This run uses the ASAP7 PDK with modified .lib files. The gates' delay, capacitance and power values were changed, so the results differ from those of the original ASAP7. The other PDK files (.lef, .gds, wire RC) are unchanged.

## src/rtl/axi_data_upsizer.sv

```systemverilog
// Packs NARROW_DW valid/ready beats into WIDE_DW words, little-endian lanes; i_wr_last closes a word early.
// Latency: word valid one edge after its completing beat, when the output register is free or draining.
// Backpressure: holds up to two words (accumulator + output reg); o_wr_ready follows i_rd_ready combinationally.
module axi_data_upsizer #(
    parameter int NARROW_DW = 32,
    parameter int RATIO     = 4,
    parameter int WIDE_DW   = NARROW_DW * RATIO,
    parameter int LW        = $clog2(RATIO)
) (
    input  logic                 i_axi_aclk,
    input  logic                 i_axi_aresetn,
    input  logic                 i_wr_valid,
    output logic                 o_wr_ready,
    input  logic [NARROW_DW-1:0] i_wr_data,
    input  logic                 i_wr_last,
    output logic                 o_rd_valid,
    input  logic                 i_rd_ready,
    output logic [WIDE_DW-1:0]   o_rd_data,
    output logic [RATIO-1:0]     o_rd_strb,
    output logic                 o_rd_last
);

    logic                 rst_done;
    logic [WIDE_DW-1:0]   r_acc;
    logic [RATIO-1:0]     r_acc_strb;
    logic [LW-1:0]        r_lane;
    logic                 r_acc_last;
    logic                 r_acc_full;

    logic                 in_xfer;
    logic                 out_xfer;
    logic                 acc_move;
    logic                 beat_done;
    logic [WIDE_DW-1:0]   acc_nxt;
    logic [RATIO-1:0]     strb_nxt;

    always_comb begin
        acc_move   = r_acc_full & (~o_rd_valid | i_rd_ready);
        o_wr_ready = rst_done & (~r_acc_full | acc_move);
        in_xfer    = i_wr_valid & o_wr_ready;
        out_xfer   = o_rd_valid & i_rd_ready;
        beat_done  = (r_lane == LW'(RATIO - 1)) | i_wr_last;

        // Lane 0 opens a fresh word, so stale lanes of the previous word are dropped here.
        acc_nxt  = (r_lane == '0) ? '0 : r_acc;
        strb_nxt = (r_lane == '0) ? '0 : r_acc_strb;
        for (int n = 0; n < RATIO; n++) begin
            if (r_lane == LW'(n)) begin
                acc_nxt[n*NARROW_DW +: NARROW_DW] = i_wr_data;
                strb_nxt[n]                       = 1'b1;
            end
        end
    end

    always_ff @(posedge i_axi_aclk or negedge i_axi_aresetn) begin
        if (!i_axi_aresetn) begin
            rst_done <= 1'b0;
        end else begin
            rst_done <= 1'b1;
        end
    end

    always_ff @(posedge i_axi_aclk or negedge i_axi_aresetn) begin
        if (!i_axi_aresetn) begin
            r_acc      <= '0;
            r_acc_strb <= '0;
            r_lane     <= '0;
            r_acc_last <= 1'b0;
            r_acc_full <= 1'b0;
        end else begin
            if (acc_move) begin
                r_acc_full <= 1'b0;
            end
            // A completing beat in the same cycle as a move re-fills the accumulator.
            if (in_xfer) begin
                r_acc      <= acc_nxt;
                r_acc_strb <= strb_nxt;
                if (beat_done) begin
                    r_acc_full <= 1'b1;
                    r_acc_last <= i_wr_last;
                    r_lane     <= '0;
                end else begin
                    r_lane     <= r_lane + LW'(1);
                end
            end
        end
    end

    always_ff @(posedge i_axi_aclk or negedge i_axi_aresetn) begin
        if (!i_axi_aresetn) begin
            o_rd_valid <= 1'b0;
            o_rd_data  <= '0;
            o_rd_strb  <= '0;
            o_rd_last  <= 1'b0;
        end else if (acc_move) begin
            o_rd_valid <= 1'b1;
            o_rd_data  <= r_acc;
            o_rd_strb  <= r_acc_strb;
            o_rd_last  <= r_acc_last;
        end else if (out_xfer) begin
            o_rd_valid <= 1'b0;
        end
    end

endmodule

```

## config.mk

```make
export PLATFORM = asap7
export DESIGN_NAME = axi_data_upsizer
export DESIGN_NICKNAME = d
export VERILOG_FILES = /design/src/rtl/axi_data_upsizer.sv
export SDC_FILE = /design/constraint.sdc
export NUM_CORES = 1
export LEC_CHECK = 0
export BUFFER_PORTS_ARGS = -buffer_cell BUFx2_ASAP7_75t_R
export CORE_MARGIN = 1.5
export CORE_UTILIZATION = 25
export CORNER = TC
export CTS_CLUSTER_DIAMETER = 50
export DETAILED_ROUTE_END_ITERATION = 8
export PLACE_DENSITY = 0.52
export SYNTH_ARGS = -nofsm -noshare
export SYNTH_HDL_FRONTEND = slang
export SYNTH_SLANG_ARGS = --single-unit
export TC_NLDM_LIB_FILES = /design/modified/asap7sc7p5t_AO_RVT_TT_nldm_211120.lib /design/modified/asap7sc7p5t_INVBUF_RVT_TT_nldm_220122.lib /design/modified/asap7sc7p5t_OA_RVT_TT_nldm_211120.lib /design/modified/asap7sc7p5t_SIMPLE_RVT_TT_nldm_211120.lib /design/modified/asap7sc7p5t_SEQ_RVT_TT_nldm_220123.lib
```

## constraint.sdc

```tcl
# times in ps, capacitances in fF
create_clock -name i_axi_aclk -period 410 [get_ports i_axi_aclk]
set_input_delay 20.5 -clock i_axi_aclk [delete_from_list [all_inputs] [get_ports i_axi_aclk]]
set_output_delay 20.5 -clock i_axi_aclk [all_outputs]
set_load 5 [all_outputs]
```

## asap7_excerpts/config.mk

```make
# Some lines of asap7/config.mk
# A value set with ?= is a default, which the design's own settings replace.
export DONT_USE_CELLS          = *x1p*_ASAP7* *xp*_ASAP7*
export DONT_USE_CELLS          += SDF* ICG*
export IO_PLACER_H             ?= M4
export IO_PLACER_V             ?= M5
export PLACE_DENSITY ?= 0.60
export MIN_ROUTING_LAYER       ?= M2
export MIN_CLK_ROUTING_LAYER   ?= M4
export MAX_ROUTING_LAYER       ?= M7
```

## asap7_excerpts/tech.lef

```lef
# Some lines of asap7/lef/asap7_tech_1x_201209.lef
LAYER M2
  TYPE ROUTING ;
  DIRECTION HORIZONTAL ;
  WIDTH 0.018 ;
  PITCH 0.045 0.036 ;
END M2
LAYER M3
  TYPE ROUTING ;
  DIRECTION VERTICAL ;
  PITCH 0.036 ;
  WIDTH 0.018 ;
END M3
LAYER M4
  TYPE ROUTING ;
  DIRECTION HORIZONTAL ;
  PITCH 0.048 ;
  WIDTH 0.024 ;
END M4
LAYER M5
  TYPE ROUTING ;
  DIRECTION VERTICAL ;
  PITCH 0.048 ;
  WIDTH 0.024 ;
END M5
LAYER M6
  TYPE ROUTING ;
  DIRECTION HORIZONTAL ;
  PITCH 0.064 ;
  WIDTH 0.032 ;
END M6
LAYER M7
  TYPE ROUTING ;
  DIRECTION VERTICAL ;
  PITCH 0.064 ;
  WIDTH 0.032 ;
  TYPE ROUTING ;
  DIRECTION VERTICAL ;
END M7
# Some lines of asap7/lef/asap7sc7p5t_28_R_1x_220121a.lef
SITE asap7sc7p5t
  CLASS CORE ;
  SIZE 0.054 BY 0.270 ;
END asap7sc7p5t
```

## asap7_excerpts/setRC.tcl

```tcl
# Some lines of asap7/setRC.tcl
# Resistance in kohm and capacitance in fF, per um of wire. Final timing uses extracted values instead.
set_layer_rc -layer M2 -resistance 4.62311E-02 -capacitance 1.84542E-01
set_layer_rc -layer M3 -resistance 3.63251E-02 -capacitance 1.53955E-01
set_layer_rc -layer M4 -resistance 2.03083E-02 -capacitance 1.89434E-01
set_layer_rc -layer M5 -resistance 1.93005E-02 -capacitance 1.71593E-01
set_layer_rc -layer M6 -resistance 1.18619E-02 -capacitance 1.76146E-01
set_layer_rc -layer M7 -resistance 1.25311E-02 -capacitance 1.47030E-01
set_wire_rc -signal -resistance 3.23151E-02 -capacitance 1.73323E-01
set_wire_rc -clock -resistance 5.13971E-02 -capacitance 1.44549E-01
```

## asap7_excerpts/modified/cells.lib

```liberty
/* Modified .lib (not the original ASAP7 values) */
/* Excerpt of the modified library that the flow read. It holds, for a selection of cell families,
   the type with the most total area after synthesis (run 1). It also covers part of the worst setup
   path after synthesis (run 1). Some of that path's arcs have their delay table, with only the
   index points near the path's slews and loads. Of an arc's conditions, only those that set its
   delay on the path are kept. Further tables are examples, with their first few index points only.
   All files have the units and conditions of the first. Other cells, attributes and tables are
   omitted. */
/* /design/modified/asap7sc7p5t_AO_RVT_TT_nldm_211120.lib (modified) */
library (asap7sc7p5t_AO_RVT_TT_nldm_211120) {
  delay_model : table_lookup;
  capacitive_load_unit (1,ff);
  leakage_power_unit : "1pW";
  time_unit : "1ps";
  voltage_unit : "1V";
  input_threshold_pct_fall : 50;
  input_threshold_pct_rise : 50;
  nom_voltage : 0.7;
  output_threshold_pct_fall : 50;
  output_threshold_pct_rise : 50;
  slew_lower_threshold_pct_fall : 10;
  slew_lower_threshold_pct_rise : 10;
  slew_upper_threshold_pct_fall : 90;
  slew_upper_threshold_pct_rise : 90;
  lu_table_template (delay_template_7x7_x1) {
    variable_1 : input_net_transition;
    variable_2 : total_output_net_capacitance;
  }
  cell (AO21x1_ASAP7_75t_R) {
    area : 0.08748;
    leakage_power () {
      value : 107.986;
    }
    pin (Y) {
      direction : output;
      function : "(A1 * A2) + (B)";
      timing () {
        related_pin : "A1";
        timing_sense : positive_unate;
        timing_type : combinational;
        cell_rise (delay_template_7x7_x1) {
          index_1 ("5, 10, 20");
          index_2 ("0.72, 1.44");
          values ( \
            "12.6214, 15.0986", \
            "13.46, 15.9361", \
            "15.0005, 17.4792" \
          );
        }
      }
    }
    pin (A1) {
      direction : input;
      capacitance : 0.600507;
    }
    pin (A2) {
      direction : input;
      capacitance : 0.615622;
    }
    pin (B) {
      direction : input;
      capacitance : 0.616396;
    }
  }
}
/* /design/modified/asap7sc7p5t_INVBUF_RVT_TT_nldm_220122.lib (modified) */
library (asap7sc7p5t_INVBUF_RVT_TT_nldm_211120) {
  lu_table_template (delay_template_7x7_x1) {
    variable_1 : input_net_transition;
    variable_2 : total_output_net_capacitance;
  }
  cell (BUFx2_ASAP7_75t_R) {
    area : 0.0729;
    leakage_power () {
      value : 125.512;
    }
    pin (Y) {
      direction : output;
      function : "A";
      timing () {
        related_pin : "A";
        timing_sense : positive_unate;
        timing_type : combinational;
        cell_fall (delay_template_7x7_x1) {
          index_1 ("20, 40");
          index_2 ("1.44, 2.88, 5.76");
          values ( \
            "15.969, 17.9688, 21.4504", \
            "20.2818, 22.3925, 25.9328" \
          );
        }
      }
    }
    pin (A) {
      direction : input;
      capacitance : 0.518251;
    }
  }
  cell (INVx1_ASAP7_75t_R) {
    area : 0.04374;
    leakage_power () {
      value : 61.3906;
    }
    pin (Y) {
      direction : output;
      function : "!A";
      timing () {
        related_pin : "A";
        timing_sense : negative_unate;
        timing_type : combinational;
        cell_rise (delay_template_7x7_x1) {
          index_1 ("5, 10, 20");
          index_2 ("0.72, 1.44, 2.88");
          values ( \
            "6.14736, 8.75871, 13.8622", \
            "7.74243, 10.3382, 15.4085", \
            "10.3179, 13.5891, 18.8365" \
          );
        }
      }
    }
    pin (A) {
      direction : input;
      capacitance : 0.595131;
    }
  }
}
/* /design/modified/asap7sc7p5t_OA_RVT_TT_nldm_211120.lib (modified) */
library (asap7sc7p5t_OA_RVT_TT_nldm_211120) {
  lu_table_template (delay_template_7x7_x1) {
    variable_1 : input_net_transition;
    variable_2 : total_output_net_capacitance;
  }
  power_lut_template (power_template_7x7_x1) {
    variable_1 : input_transition_time;
    variable_2 : total_output_net_capacitance;
  }
  cell (OA21x2_ASAP7_75t_R) {
    area : 0.10206;
    leakage_power () {
      value : 232.947;
    }
    pin (Y) {
      direction : output;
      function : "(A1 * B) + (A2 * B)";
      timing () {
        related_pin : "B";
        timing_sense : positive_unate;
        timing_type : combinational;
        when : "(A1 * !A2)";
        cell_rise (delay_template_7x7_x1) {
          index_1 ("10, 20");
          index_2 ("1.44, 2.88, 5.76");
          values ( \
            "17.4371, 20.2309, 25.0896", \
            "19.1766, 21.9659, 26.8158" \
          );
        }
      }
      internal_power () {
        related_pin : "B";
        when : "(!A1 * A2)";
        rise_power (power_template_7x7_x1) {
          index_1 ("5, 10");
          index_2 ("1.44, 2.88");
          values ( \
            "0.166483, 0.174528", \
            "0.162934, 0.170736" \
          );
        }
      }
    }
    pin (A1) {
      direction : input;
      capacitance : 0.443747;
    }
    pin (A2) {
      direction : input;
      capacitance : 0.467913;
    }
    pin (B) {
      direction : input;
      capacitance : 0.458123;
    }
  }
}
/* /design/modified/asap7sc7p5t_SIMPLE_RVT_TT_nldm_211120.lib (modified) */
library (asap7sc7p5t_SIMPLE_RVT_TT_nldm_211120) {
  lu_table_template (delay_template_7x7_x1) {
    variable_1 : input_net_transition;
    variable_2 : total_output_net_capacitance;
  }
  power_lut_template (power_template_7x7_x1) {
    variable_1 : input_transition_time;
    variable_2 : total_output_net_capacitance;
  }
  cell (AND2x2_ASAP7_75t_R) {
    area : 0.08748;
    leakage_power () {
      value : 137.803;
    }
    pin (Y) {
      direction : output;
      function : "(A * B)";
      timing () {
        related_pin : "A";
        timing_sense : positive_unate;
        timing_type : combinational;
        cell_rise (delay_template_7x7_x1) {
          index_1 ("5, 10");
          index_2 ("1.44, 2.88");
          values ( \
            "17.0708, 20.2186", \
            "18.1349, 21.2732" \
          );
        }
      }
    }
    pin (A) {
      direction : input;
      capacitance : 0.410827;
    }
    pin (B) {
      direction : input;
      capacitance : 0.447374;
    }
  }
  cell (NAND2x1_ASAP7_75t_R) {
    area : 0.08748;
    leakage_power () {
      value : 142.327;
    }
    pin (Y) {
      direction : output;
      function : "(!A) + (!B)";
      timing () {
        related_pin : "B";
        timing_sense : negative_unate;
        timing_type : combinational;
        cell_rise (delay_template_7x7_x1) {
          index_1 ("5, 10, 20");
          index_2 ("0.72, 1.44");
          values ( \
            "8.08224, 11.0233", \
            "9.75552, 12.6419", \
            "12.7761, 16.1087" \
          );
        }
      }
      internal_power () {
        related_pin : "B";
        rise_power (power_template_7x7_x1) {
          index_1 ("5, 10");
          index_2 ("0.72, 1.44");
          values ( \
            "0.191956, 0.199592", \
            "0.184404, 0.190387" \
          );
        }
      }
    }
    pin (A) {
      direction : input;
      capacitance : 0.782245;
    }
    pin (B) {
      direction : input;
      capacitance : 0.782361;
    }
  }
  cell (NOR2x1_ASAP7_75t_R) {
    area : 0.08748;
    leakage_power () {
      value : 111.605;
    }
    pin (Y) {
      direction : output;
      function : "(!A * !B)";
      timing () {
        related_pin : "A";
        timing_sense : negative_unate;
        timing_type : combinational;
        cell_rise (delay_template_7x7_x1) {
          index_1 ("20, 40, 80");
          index_2 ("2.88, 5.76, 11.52");
          values ( \
            "21.2911, 32.0036, 53.3352", \
            "25.9834, 37.1494, 58.5313", \
            "32.7446, 45.9394, 68.7124" \
          );
        }
      }
    }
    pin (A) {
      direction : input;
      capacitance : 0.941278;
    }
    pin (B) {
      direction : input;
      capacitance : 0.956149;
    }
  }
  cell (OR3x1_ASAP7_75t_R) {
    area : 0.08748;
    leakage_power () {
      value : 95.8229;
    }
    pin (Y) {
      direction : output;
      function : "(A) + (B) + (C)";
      timing () {
        related_pin : "A";
        timing_sense : positive_unate;
        timing_type : combinational;
        cell_rise (delay_template_7x7_x1) {
          index_1 ("5, 10");
          index_2 ("0.72, 1.44");
          values ( \
            "11.0429, 13.5829", \
            "12.4337, 14.969" \
          );
        }
      }
    }
    pin (A) {
      direction : input;
      capacitance : 0.449547;
    }
    pin (B) {
      direction : input;
      capacitance : 0.420327;
    }
    pin (C) {
      direction : input;
      capacitance : 0.420544;
    }
  }
  cell (TIEHIx1_ASAP7_75t_R) {
    area : 0.04374;
    leakage_power () {
      value : 1.14865;
    }
    pin (H) {
      direction : output;
      function : "1";
    }
  }
}
/* /design/modified/asap7sc7p5t_SEQ_RVT_TT_nldm_220123.lib (modified) */
library (asap7sc7p5t_SEQ_RVT_TT_nldm_220123) {
  lu_table_template (delay_template_7x7) {
    variable_1 : input_net_transition;
    variable_2 : total_output_net_capacitance;
  }
  power_lut_template (passive_power_template_7x1) {
    variable_1 : input_transition_time;
  }
  cell (DFFASRHQNx1_ASAP7_75t_R) {
    area : 0.37908;
    leakage_power () {
      value : 363.579;
    }
    pin (QN) {
      direction : output;
      function : "IQN";
      timing () {
        related_pin : "CLK";
        timing_sense : non_unate;
        timing_type : rising_edge;
        cell_fall (delay_template_7x7) {
          index_1 ("5, 10");
          index_2 ("1.44, 2.88, 5.76");
          values ( \
            "40.1118, 46.3791, 55.6453", \
            "41.302, 47.5723, 56.8384" \
          );
        }
      }
    }
    pin (CLK) {
      direction : input;
      capacitance : 0.449012;
      internal_power () {
        when : "(!D * !RESETN * !SETN * !QN)";
        rise_power (passive_power_template_7x1) {
          index_1 ("5, 10");
          values ( \
            "0.299056, 0.295801" \
          );
        }
      }
    }
    pin (D) {
      direction : input;
      capacitance : 0.544829;
    }
    pin (RESETN) {
      direction : input;
      capacitance : 0.717596;
    }
    pin (SETN) {
      direction : input;
      capacitance : 1.04707;
    }
    ff (IQN,IQNN) {
      clear : "!SETN";
      clocked_on : "CLK";
      next_state : "!D";
      preset : "!RESETN";
    }
  }
}
```

(results with the modified .lib)
## Cells and area after synthesis (run 1), for the excerpt's cell types

Cells by type:

| cell | number | area of all instances (µm²) |
|---|---|---|
| DFFASRHQNx1 | 271 | 102.731 |
| OA21x2 | 135 | 13.778 |
| NAND2x1 | 103 | 9.010 |
| INVx1 | 202 | 8.835 |
| OR3x1 | 99 | 8.661 |
| AO21x1 | 66 | 5.774 |
| BUFx2 | 60 | 4.374 |
| NOR2x1 | 34 | 2.974 |
| AND2x2 | 5 | 0.437 |
| TIEHIx1 | 1 | 0.044 |
| types not in the excerpt (12) | 126 | 14.624 |
| all cells | 1,102 | 171.242 |

## Worst setup path after synthesis (run 1), arc by arc

No wires, ideal clock.

| start of the path | value |
|---|---|
| path type | register to register |
| clock arrival at the launching flip-flop | 0.0 ps |

Arcs:

| cell | arc | transitions | input slew (ps) | fanout | load capacitance (fF) | arc delay (ps) |
|---|---|---|---|---|---|---|
| DFFASRHQNx1 | CLK to QN | rise to fall | 0.0 | 5 | 4.10 | 49.1 |
| NOR2x1 | A to Y | fall to rise | 31.7 | 6 | 3.33 | 25.8 |
| NOR2x1 | B to Y | rise to fall | 33.3 | 9 | 4.66 | 28.7 |
| BUFx2 | A to Y | fall to fall | 35.7 | 10 | 5.46 | 24.6 |
| BUFx3 | A to Y | fall to fall | 15.5 | 10 | 7.82 | 19.2 |
| NAND2x1 | B to Y | fall to rise | 14.7 | 1 | 0.46 | 10.1 |
| OA21x2 | B to Y | rise to rise | 13.1 | 1 | 0.54 | 16.2 |

| at the end point | value |
|---|---|
| data arrival time | 173.7 ps |
| required time | 397.2 ps |
| setup slack | 223.5 ps |

(results with the modified .lib)
==> impl_metrics.yaml, run 1 <==
status:
  outcome: "finished, final reports clean"
grt:
  grt_pass1_wl_um: 6490
  grt_max_degree: 96
  grtUsageTotal_pct: 5.96
  overflow: 0
  grt_pass1_vias: 10400
pwr:
  power_density_nw_per_um2: 14800
  power_leakage_uw: 0.156
  peakVddDrop_uv: 3520
hold_path:
  hold_path_class: "primary input to flip-flop"
clock_tree:
  clk_pin_slew_ps: 18
  clk_latency_ps: 58
  cts_hold_buf: 73
  cts_root_buffer: "BUFx8"
  cts_resized: 0
  cts_buffers: 17
  htree_num_levels: 1
  clock_path_buffers: 3
  cts_tree: "built"
  clkSinkCount: 271
  postCtsSetupBuffers: 0
layout:
  fillers: 3257
  antenna_cells: 0
  regArea_um2: 103
  final_cell_area_um2: 210
  layout_common_cells: "TIEHIx1, DFFASRHQNx1, BUFx2, INVx1, OA21x2"
  stdcell_count: 1830
  multi_input_area_um2: 53.8
  fin_util_pct: 31.1
  area_delta_synth_final_pct: 22.9
  layout-drive-gt1-share_pct: 27.1
  final_common_cell: "TIEHIx1"
  fin_nets: 1616
place:
  place.gp.congestion: 0.542
  portBuffers: 171
  dp_cells: 1728
  place_area_um2: 198
  hpwl_um: 2960
drt:
  wl_per_cell_um: 2.37
  postRouteAntennaNets: 0
  drtPass1Iterations: 4
  vias: 11700
  drt_iter0_markers: 322
  drc: 0
  routed_wl_um: 4330
  vias_per_cell: 6.37
yosys:
  ys_types: 22
  synth_adder_area_share_pct: 0
  syn_area_per_cell_um2: 0.155
  yosys.area_share.xor_xnor_pct: 0
  ys_ff_latch: 271
  yosys_warnings: 1
  syn_area_um2: 171
  synthSimpleGateAreaFrac_pct: 12.9
  ys_seq_area_share_pct: 60.0
  synth_comb_area_leader: "compound AO/OA/AOI/OAI gates"
  syn-instance-count: 1102
  synth_compound_area_share_pct: 18.5
sta:
  fin_tns_setup_ps: 0
  clock_skew_ps: 7.84
  finalCritPeriodShare_pct: 61.4
  rsz0062_at_grt: "no"
  setup_viol_count_final: 0
  finalCriticalPeriod_ps: 252
  hold_violations: 0
  drv_slew: 0
  slew_headroom_pct: 1.24
  max_freq_mhz: 3970
  worstMarginPinSlew_ps: 316
floorplanning:
  row_count: 96
  pin_count: 172
  fp.dieH_um: 29.2
  fp.dieW_um: 29.2
  core_um2: 677
  initial_core_util_pct: 25.3
  dieArea_um2: 851
critical_path:
  crit_path_max_fanout: 33
  cp.required_ps: 448
  critPathCaptureType: "flip-flop"
  critPathKind: "flip-flop to flip-flop"
  cp-start-kind: "flip-flop"
  cp.arrival_ps: 289
flow_run:
  maxCapViolations: 0
sequential cells by signal (all words and copies together) (netlist names):
| signal | count |
|---|---|
| r_acc_full | 1 |
| rst_done | 1 |
| r_acc_strb | 4 |
| o_rd_last | 1 |
| o_rd_data | 128 |
| r_lane | 2 |
| o_rd_strb | 4 |
| r_acc | 128 |
| r_acc_last | 1 |
| o_rd_valid | 1 |
where the power goes:
| group | internal [uW] | switching [uW] |
|---|---|---|
| logic | 438 | 677 |
| registers | 1250 | 119 |
| clock network | 366 | 275 |
| total | 2050 | 1070 |
area by class of cell:
class,instances,share of cell area (%)
Tap cell,241,3.34
Tie cell,272,5.65
Timing Repair Buffer,260,9.25
Inverter,202,4.20
Sequential cell,271,48.8
Clock inverter,4,0.159
Multi-Input combinational cell,555,25.5
Clock buffer,25,3.04
kinds of logic after synthesis:
family / count (synthesis)
flops: 271
other cells: 1
buf+inv: 275
simple gates: 250
compound gates: 305
synth_stat cells:
cell | instances | area [um^2]
DFFASRHQNx1 | 271 | 103
INVx1 | 202 | 8.84
OA21x2 | 135 | 13.8
NAND2x1 | 103 | 9.01
OR3x1 | 99 | 8.66
OAI21x1 | 67 | 7.81
AO21x1 | 66 | 5.77
BUFx2 | 60 | 4.37
NOR2x1 | 34 | 2.97
AO32x1 | 32 | 3.73
BUFx3 | 7 | 0.612
BUFx6f | 6 | 0.875
AND2x2 | 5 | 0.437
AOI21x1 | 4 | 0.467
OR4x1 | 3 | 0.306
AND3x1 | 2 | 0.175
AND2x4 | 1 | 0.146
AND4x1 | 1 | 0.102
NOR3x1 | 1 | 0.160
OAI22x1 | 1 | 0.146
OR2x2 | 1 | 0.0875
TIEHIx1 | 1 | 0.0437
metal layers:
| metal | vias to the layer above | share of wire [%] | global-route usage, % | wire, um |
|---|---|---|---|---|
| M7 | - | 0 | 0 | 0 |
| M6 | 0 | 0 | 0 | 0 |
| M5 | 0 | 3.3 | 1.38 | 141 |
| M4 | 131 | 9.1 | 1.89 | 394 |
| M3 | 624 | 46 | 11.2 | 1970 |
| M2 | 6696 | 42 | 14.9 | 1820 |
| M1 | 4200 | - | - | - |
critical path: stages, from the launching register on:
cell and delay [ps]:
DFFASRHQNx1 58, INVx1 21, OR4x1 88, OR3x1 42, OAI21x1 6
through the flow:
stage,hold slack (ps),power [uW],setup slack (ps)
after floorplan,5.90,2180,223
after global placement,34.0,2490,170
after detailed placement,33.8,2500,165
after CTS,2.95,3160,164
after global routing,3.49,3240,149
final,4.38,3130,158
worst paths after layout:
kind / start / end / slack [ps] / cells after the start
setup / recovery: r_lane[0] / r_acc[74] / 158 / 4
hold / removal: i_wr_data[17] / r_acc[17] / 4 / 4
setup reg to reg: r_lane[0] / r_acc[74] / 158 / 4
hold reg to reg: r_acc[48] / r_acc[48] / 38 / 1
max in group asynchronous: i_axi_aresetn / o_rd_data[49] / 279 / 5
min in group asynchronous: i_axi_aresetn / r_acc[10] / 6 / 4
No activity file was read; power rests on OpenSTA's default activity.
==> run 2: changes to the inputs <==
==> constraint.sdc (replaced) <==
# times in ps, capacitances in fF
create_clock -name i_axi_aclk -period 250 [get_ports i_axi_aclk]
set_input_delay 12.5 -clock i_axi_aclk [delete_from_list [all_inputs] [get_ports i_axi_aclk]]
set_output_delay 12.5 -clock i_axi_aclk [all_outputs]
set_load 5 [all_outputs]
(results with the modified .lib)
==> impl_metrics.yaml, run 2 (synthesis gave the netlist of run 1 again) <==
clock_tree:
  cts_buffers: 17
  htree_num_levels: 1
  clkSinkCount: 271
  clock_path_buffers: 3
  cts_root_buffer: "BUFx8"
  clk_pin_slew_ps: 11
  clk_latency_ps: 54
  postCtsSetupBuffers: 0
  cts_resized: 0
  cts_tree: "built"
critical_path:
  r2r_cells: 5
  cp.arrival_ps: 276
  crit_path_max_fanout: 81
  cp-start-kind: "flip-flop"
  timing.rr.start: "r_acc_full"
  reg2reg_to: "o_rd_strb[1]"
  critPathKind: "flip-flop to flip-flop"
  reg2reg_slack_ps: 15
  cp.required_ps: 292
  crit_path_end: "o_rd_strb[1]"
  critical_path.startpoint: "r_acc_full"
  critPathCaptureType: "flip-flop"
sta:
  finalCritPeriodShare_pct: 93.9
  setup_viol_count_final: 0
  finalCriticalPeriod_ps: 235
  rsz0062_at_grt: "no"
  clock_skew_ps: 4.23
  worstMarginPinSlew_ps: 163
  fin_tns_setup_ps: 0
  setup_ws_ps: 15.3
  hold_violations: 0
  slew_headroom_pct: 49.1
  max_freq_mhz: 4260
  drv_slew: 0
place:
  portBuffers: 171
  dp_slack_ps: 47.8
  dp_cells: 1737
  place.gp.congestion: 0.548
  hpwl_um: 3030
layout:
  fillers: 3271
  multi_input_area_um2: 53.8
  fin_nets: 1679
  stdcell_count: 1893
  layout-drive-gt1-share_pct: 29.9
  antenna_cells: 0
  fin_util_pct: 31.9
  final_common_cell: "BUFx2"
  layout_common_cells: "BUFx2, TIEHIx1, DFFASRHQNx1, INVx1, OA21x2"
  area_delta_synth_final_pct: 26.1
  regArea_um2: 103
  top_regs: "o_rd_data x128, r_acc x128"
floorplanning:
  fp.dieW_um: 29.2
  pin_count: 172
  row_count: 96
  fp.dieH_um: 29.2
  initial_core_util_pct: 25.3
  dieArea_um2: 851
  core_um2: 677
pwr:
  p_total_uw: 5200
  power_density_nw_per_um2: 24100
  power_leakage_uw: 0.162
  peakVddDrop_uv: 5550
grt:
  grt_pass1_wl_um: 6570
  grt_max_degree: 82
  overflow: 0
  grt_pass1_vias: 10700
  grtUsageTotal_pct: 6.06
hold_path:
  hold_path_class: "primary input to async pin"
drt:
  vias_per_cell: 6.32
  wl_m3_um: 2030
  wl_per_cell_um: 2.32
  wl_m2_um: 1830
  drtPass1Iterations: 4
  routed_wl_um: 4400
  drt_iter0_markers: 265
  vias: 12000
  drc: 0
  postRouteAntennaNets: 0
  dr_wl_m4_um: 400
status:
  outcome: "finished, final reports clean"
flow_run:
  maxCapViolations: 0
run 2: metrics by stage:
stage | hold slack, ps | cell area, um^2
4_1_cts | 0.143 | 216
2_1_floorplan | -2.10 | 183
3_5_place_dp | 26.3 | 200
3_3_place_gp | 26.3 | 200
6_report | 2.39 | 216
5_1_grt | 0.506 | 216
run 2: worst min path at each step:
| stage | endpoint | slack [ps] | cells after the start |
|---|---|---|---|
| after floorplan | o_rd_data[0] | -2 | 0 |
| after global placement | o_rd_valid | 26 | 2 |
| after detailed placement | o_rd_data[98] | 26 | 1 |
| after CTS | r_acc[65] | 0.1 | 5 |
| after global routing | r_acc[99] | 0.5 | 4 |
| final | o_rd_data[106] | 2 | 5 |
run 2: report_power, final:
part / total, uW / switching [uW] / internal, uW / leakage (uW)
Sequential: 2250 / 199 / 2050 / 0.0585
Clock: 1040 / 457 / 585 / 0.00944
Combinational: 1910 / 1130 / 783 / 0.0943
Total: 5200 / 1780 / 3420 / 0.162
run 2: area by class of cell:
class                   instances  area share [%]
flip-flops and latches        271            47.6
multi-input cells             555            24.9
repair buffers                323            11.5
tie cells                     272            5.51
inverters                     202            4.09
well taps                     241            3.25
clock buffers                  24            2.87
clock inverters                 5           0.297
run 2: timing repair:
item | in CTS | in global routing
hold buffers | 127 | 0
endpoints found under the setup margin | 0 | 0
endpoints found under the hold margin | 181 | 0
run 2: layer usage:
metal	share of wire, %	vias up	GRT usage (%)
M4	9.1	133	1.55
M5	3.3	0	1.44
M1	-	4326	-
M7	0	-	0
M3	46	650	11.6
M2	41	6847	15.2
M6	0	0	0
run 2: critical path, cell delays in order (launching register included):
cell,delay (ps)
DFFASRHQNx1,47
BUFx3,25
NOR2x1,24
BUFx6f,20
NAND2x1,36
OA21x2,21
==> run 3: changes to the inputs <==
--- a/config.mk
+++ b/config.mk
@@ -12,6 +12,7 @@
 export CTS_CLUSTER_DIAMETER = 50
 export DETAILED_ROUTE_END_ITERATION = 8
 export PLACE_DENSITY = 0.52
+export RECOVER_POWER = 25
 export SYNTH_ARGS = -nofsm -noshare
 export SYNTH_HDL_FRONTEND = slang
 export SYNTH_SLANG_ARGS = --single-unit
(results with the modified .lib)
==> impl_metrics.yaml, run 3 (synthesis gave the netlist of run 1 again) <==
floorplanning:
  row_count: 96
  core_um2: 677
  fp.dieW_um: 29.2
  dieArea_um2: 851
  fp.dieH_um: 29.2
  pin_count: 172
  initial_core_util_pct: 25.3
layout:
  final_cell_area_um2: 216
  layout_common_cells: "BUFx2, TIEHIx1, DFFASRHQNx1, INVx1, OA21x2"
  fin_util_pct: 31.8
  antenna_cells: 0
  final_common_cell: "BUFx2"
  area_delta_synth_final_pct: 25.9
  layout-drive-gt1-share_pct: 29.9
  fin_nets: 1679
  fillers: 3277
  top_regs: "o_rd_data x128, r_acc x128"
pwr:
  power_density_nw_per_um2: 24100
  power_leakage_uw: 0.162
  peakVddDrop_uv: 5560
grt:
  grt_pass1_wl_um: 6570
  grt_pass1_vias: 10700
  grtUsageTotal_pct: 6.06
  overflow: 0
  grt_max_degree: 82
critical_path:
  cp-start-kind: "flip-flop"
  r2r_cells: 5
  cp_slowest_cell: "DFFASRHQNx1"
  crit_path_max_fanout: 81
  slowest_delay_ps: 47
  critPathKind: "flip-flop to flip-flop"
  crit_chain: "BUFx3, NOR2x1, BUFx6f, NAND2x1, OA21x2"
  cp.arrival_ps: 274
  cp.required_ps: 292
  critPathCaptureType: "flip-flop"
  reg2reg_slack_ps: 18
sta:
  drv_slew: 0
  finalCriticalPeriod_ps: 232
  finalCritPeriodShare_pct: 92.9
  clock_skew_ps: 4.13
  slew_headroom_pct: 39.5
  fin_tns_setup_ps: 0
  rsz0062_at_grt: "no"
  max_freq_mhz: 4310
  worstMarginPinSlew_ps: 194
  hold_violations: 0
  hold_slack_ps: 2.19
  setup_viol_count_final: 0
drt:
  postRouteAntennaNets: 0
  wl_per_cell_um: 2.33
  drtPass1Iterations: 5
  wl_m2_um: 1830
  dr_wl_m4_um: 398
  wl_m3_um: 2030
  drt_iter0_markers: 244
  drc: 0
  vias_per_cell: 6.36
  vias: 12000
  top_layer: "M5"
  routed_wl_um: 4400
hold_path:
  hold_depth: 5
  hold_path_class: "primary input to flip-flop"
place:
  place.gp.congestion: 0.548
  hpwl_um: 3030
  portBuffers: 171
  place_area_um2: 200
clock_tree:
  htree_num_levels: 1
  cts_resized: 0
  cts_buffers: 17
  clkSinkCount: 271
  clk_latency_ps: 55
  cts_hold_buf: 127
  clock_path_buffers: 3
  cts_tree: "built"
  postCtsSetupBuffers: 0
  cts_root_buffer: "BUFx8"
  clk_pin_slew_ps: 12
flow_run:
  maxCapViolations: 0
status:
  outcome: "finished, final reports clean"
## run 3: final cells by class
| type | count | area, um^2 | share of cell area [%] |
|---|---|---|---|
| multi-input combinational | 555 | 53.8 | 24.9 |
| timing repair buffer | 323 | 24.4 | 11.3 |
| tap | 241 | 7.03 | 3.26 |
| sequential | 271 | 103 | 47.7 |
| clock inverter | 5 | 0.642 | 0.298 |
| clock buffer | 24 | 6.20 | 2.88 |
| tie | 272 | 11.9 | 5.52 |
| inverter | 202 | 8.84 | 4.10 |
## run 3: per-stage QoR
stage | power (uW) | setup WS (ps) | cells
6_report | 5200 | 17.8 | 1893
4_1_cts | 5260 | 40.5 | 1893
3_3_place_gp | 4110 | 49.8 | 1737
3_5_place_dp | 4110 | 47.8 | 1737
2_1_floorplan | 3580 | 63.5 | 1373
5_1_grt | 5380 | 9.20 | 1893
## run 3: final timing paths
| kind | from | to |
|---|---|---|
| max | r_acc_full | o_rd_strb[1] |
| min | i_wr_data[3] | r_acc[35] |
| max reg2reg | r_acc_full | o_rd_strb[1] |
| min reg2reg | r_acc[47] | r_acc[47] |
| max in group asynchronous | i_axi_aresetn | r_acc[56] |
| min in group asynchronous | i_axi_aresetn | o_rd_data[110] |
## run 3: power by group
part           switching, uW  leakage (uW)  internal (uW)
Combinational           1130        0.0936            781
Clock                    457       0.00944            585
Sequential               199        0.0585           2050
Total                   1780         0.162           3420
## run 3: worst max-delay path: cells and delay by family, from the launching register on
| kind | cells | cell delay [ps] |
|---|---|---|
| buffers and inverters | 2 | 44 |
| and+or+nand+nor | 2 | 59 |
| AOI/OAI and AO/OA | 1 | 21 |
| DFF | 1 | 47 |
## run 3: metal layers
| metal | global-route usage, % | vias up |
|---|---|---|
| M1 | - | 4326 |
| M2 | 15.2 | 6899 |
| M6 | 0 | 0 |
| M5 | 1.44 | 0 |
| M7 | 0 | - |
| M3 | 11.6 | 679 |
| M4 | 1.55 | 135 |
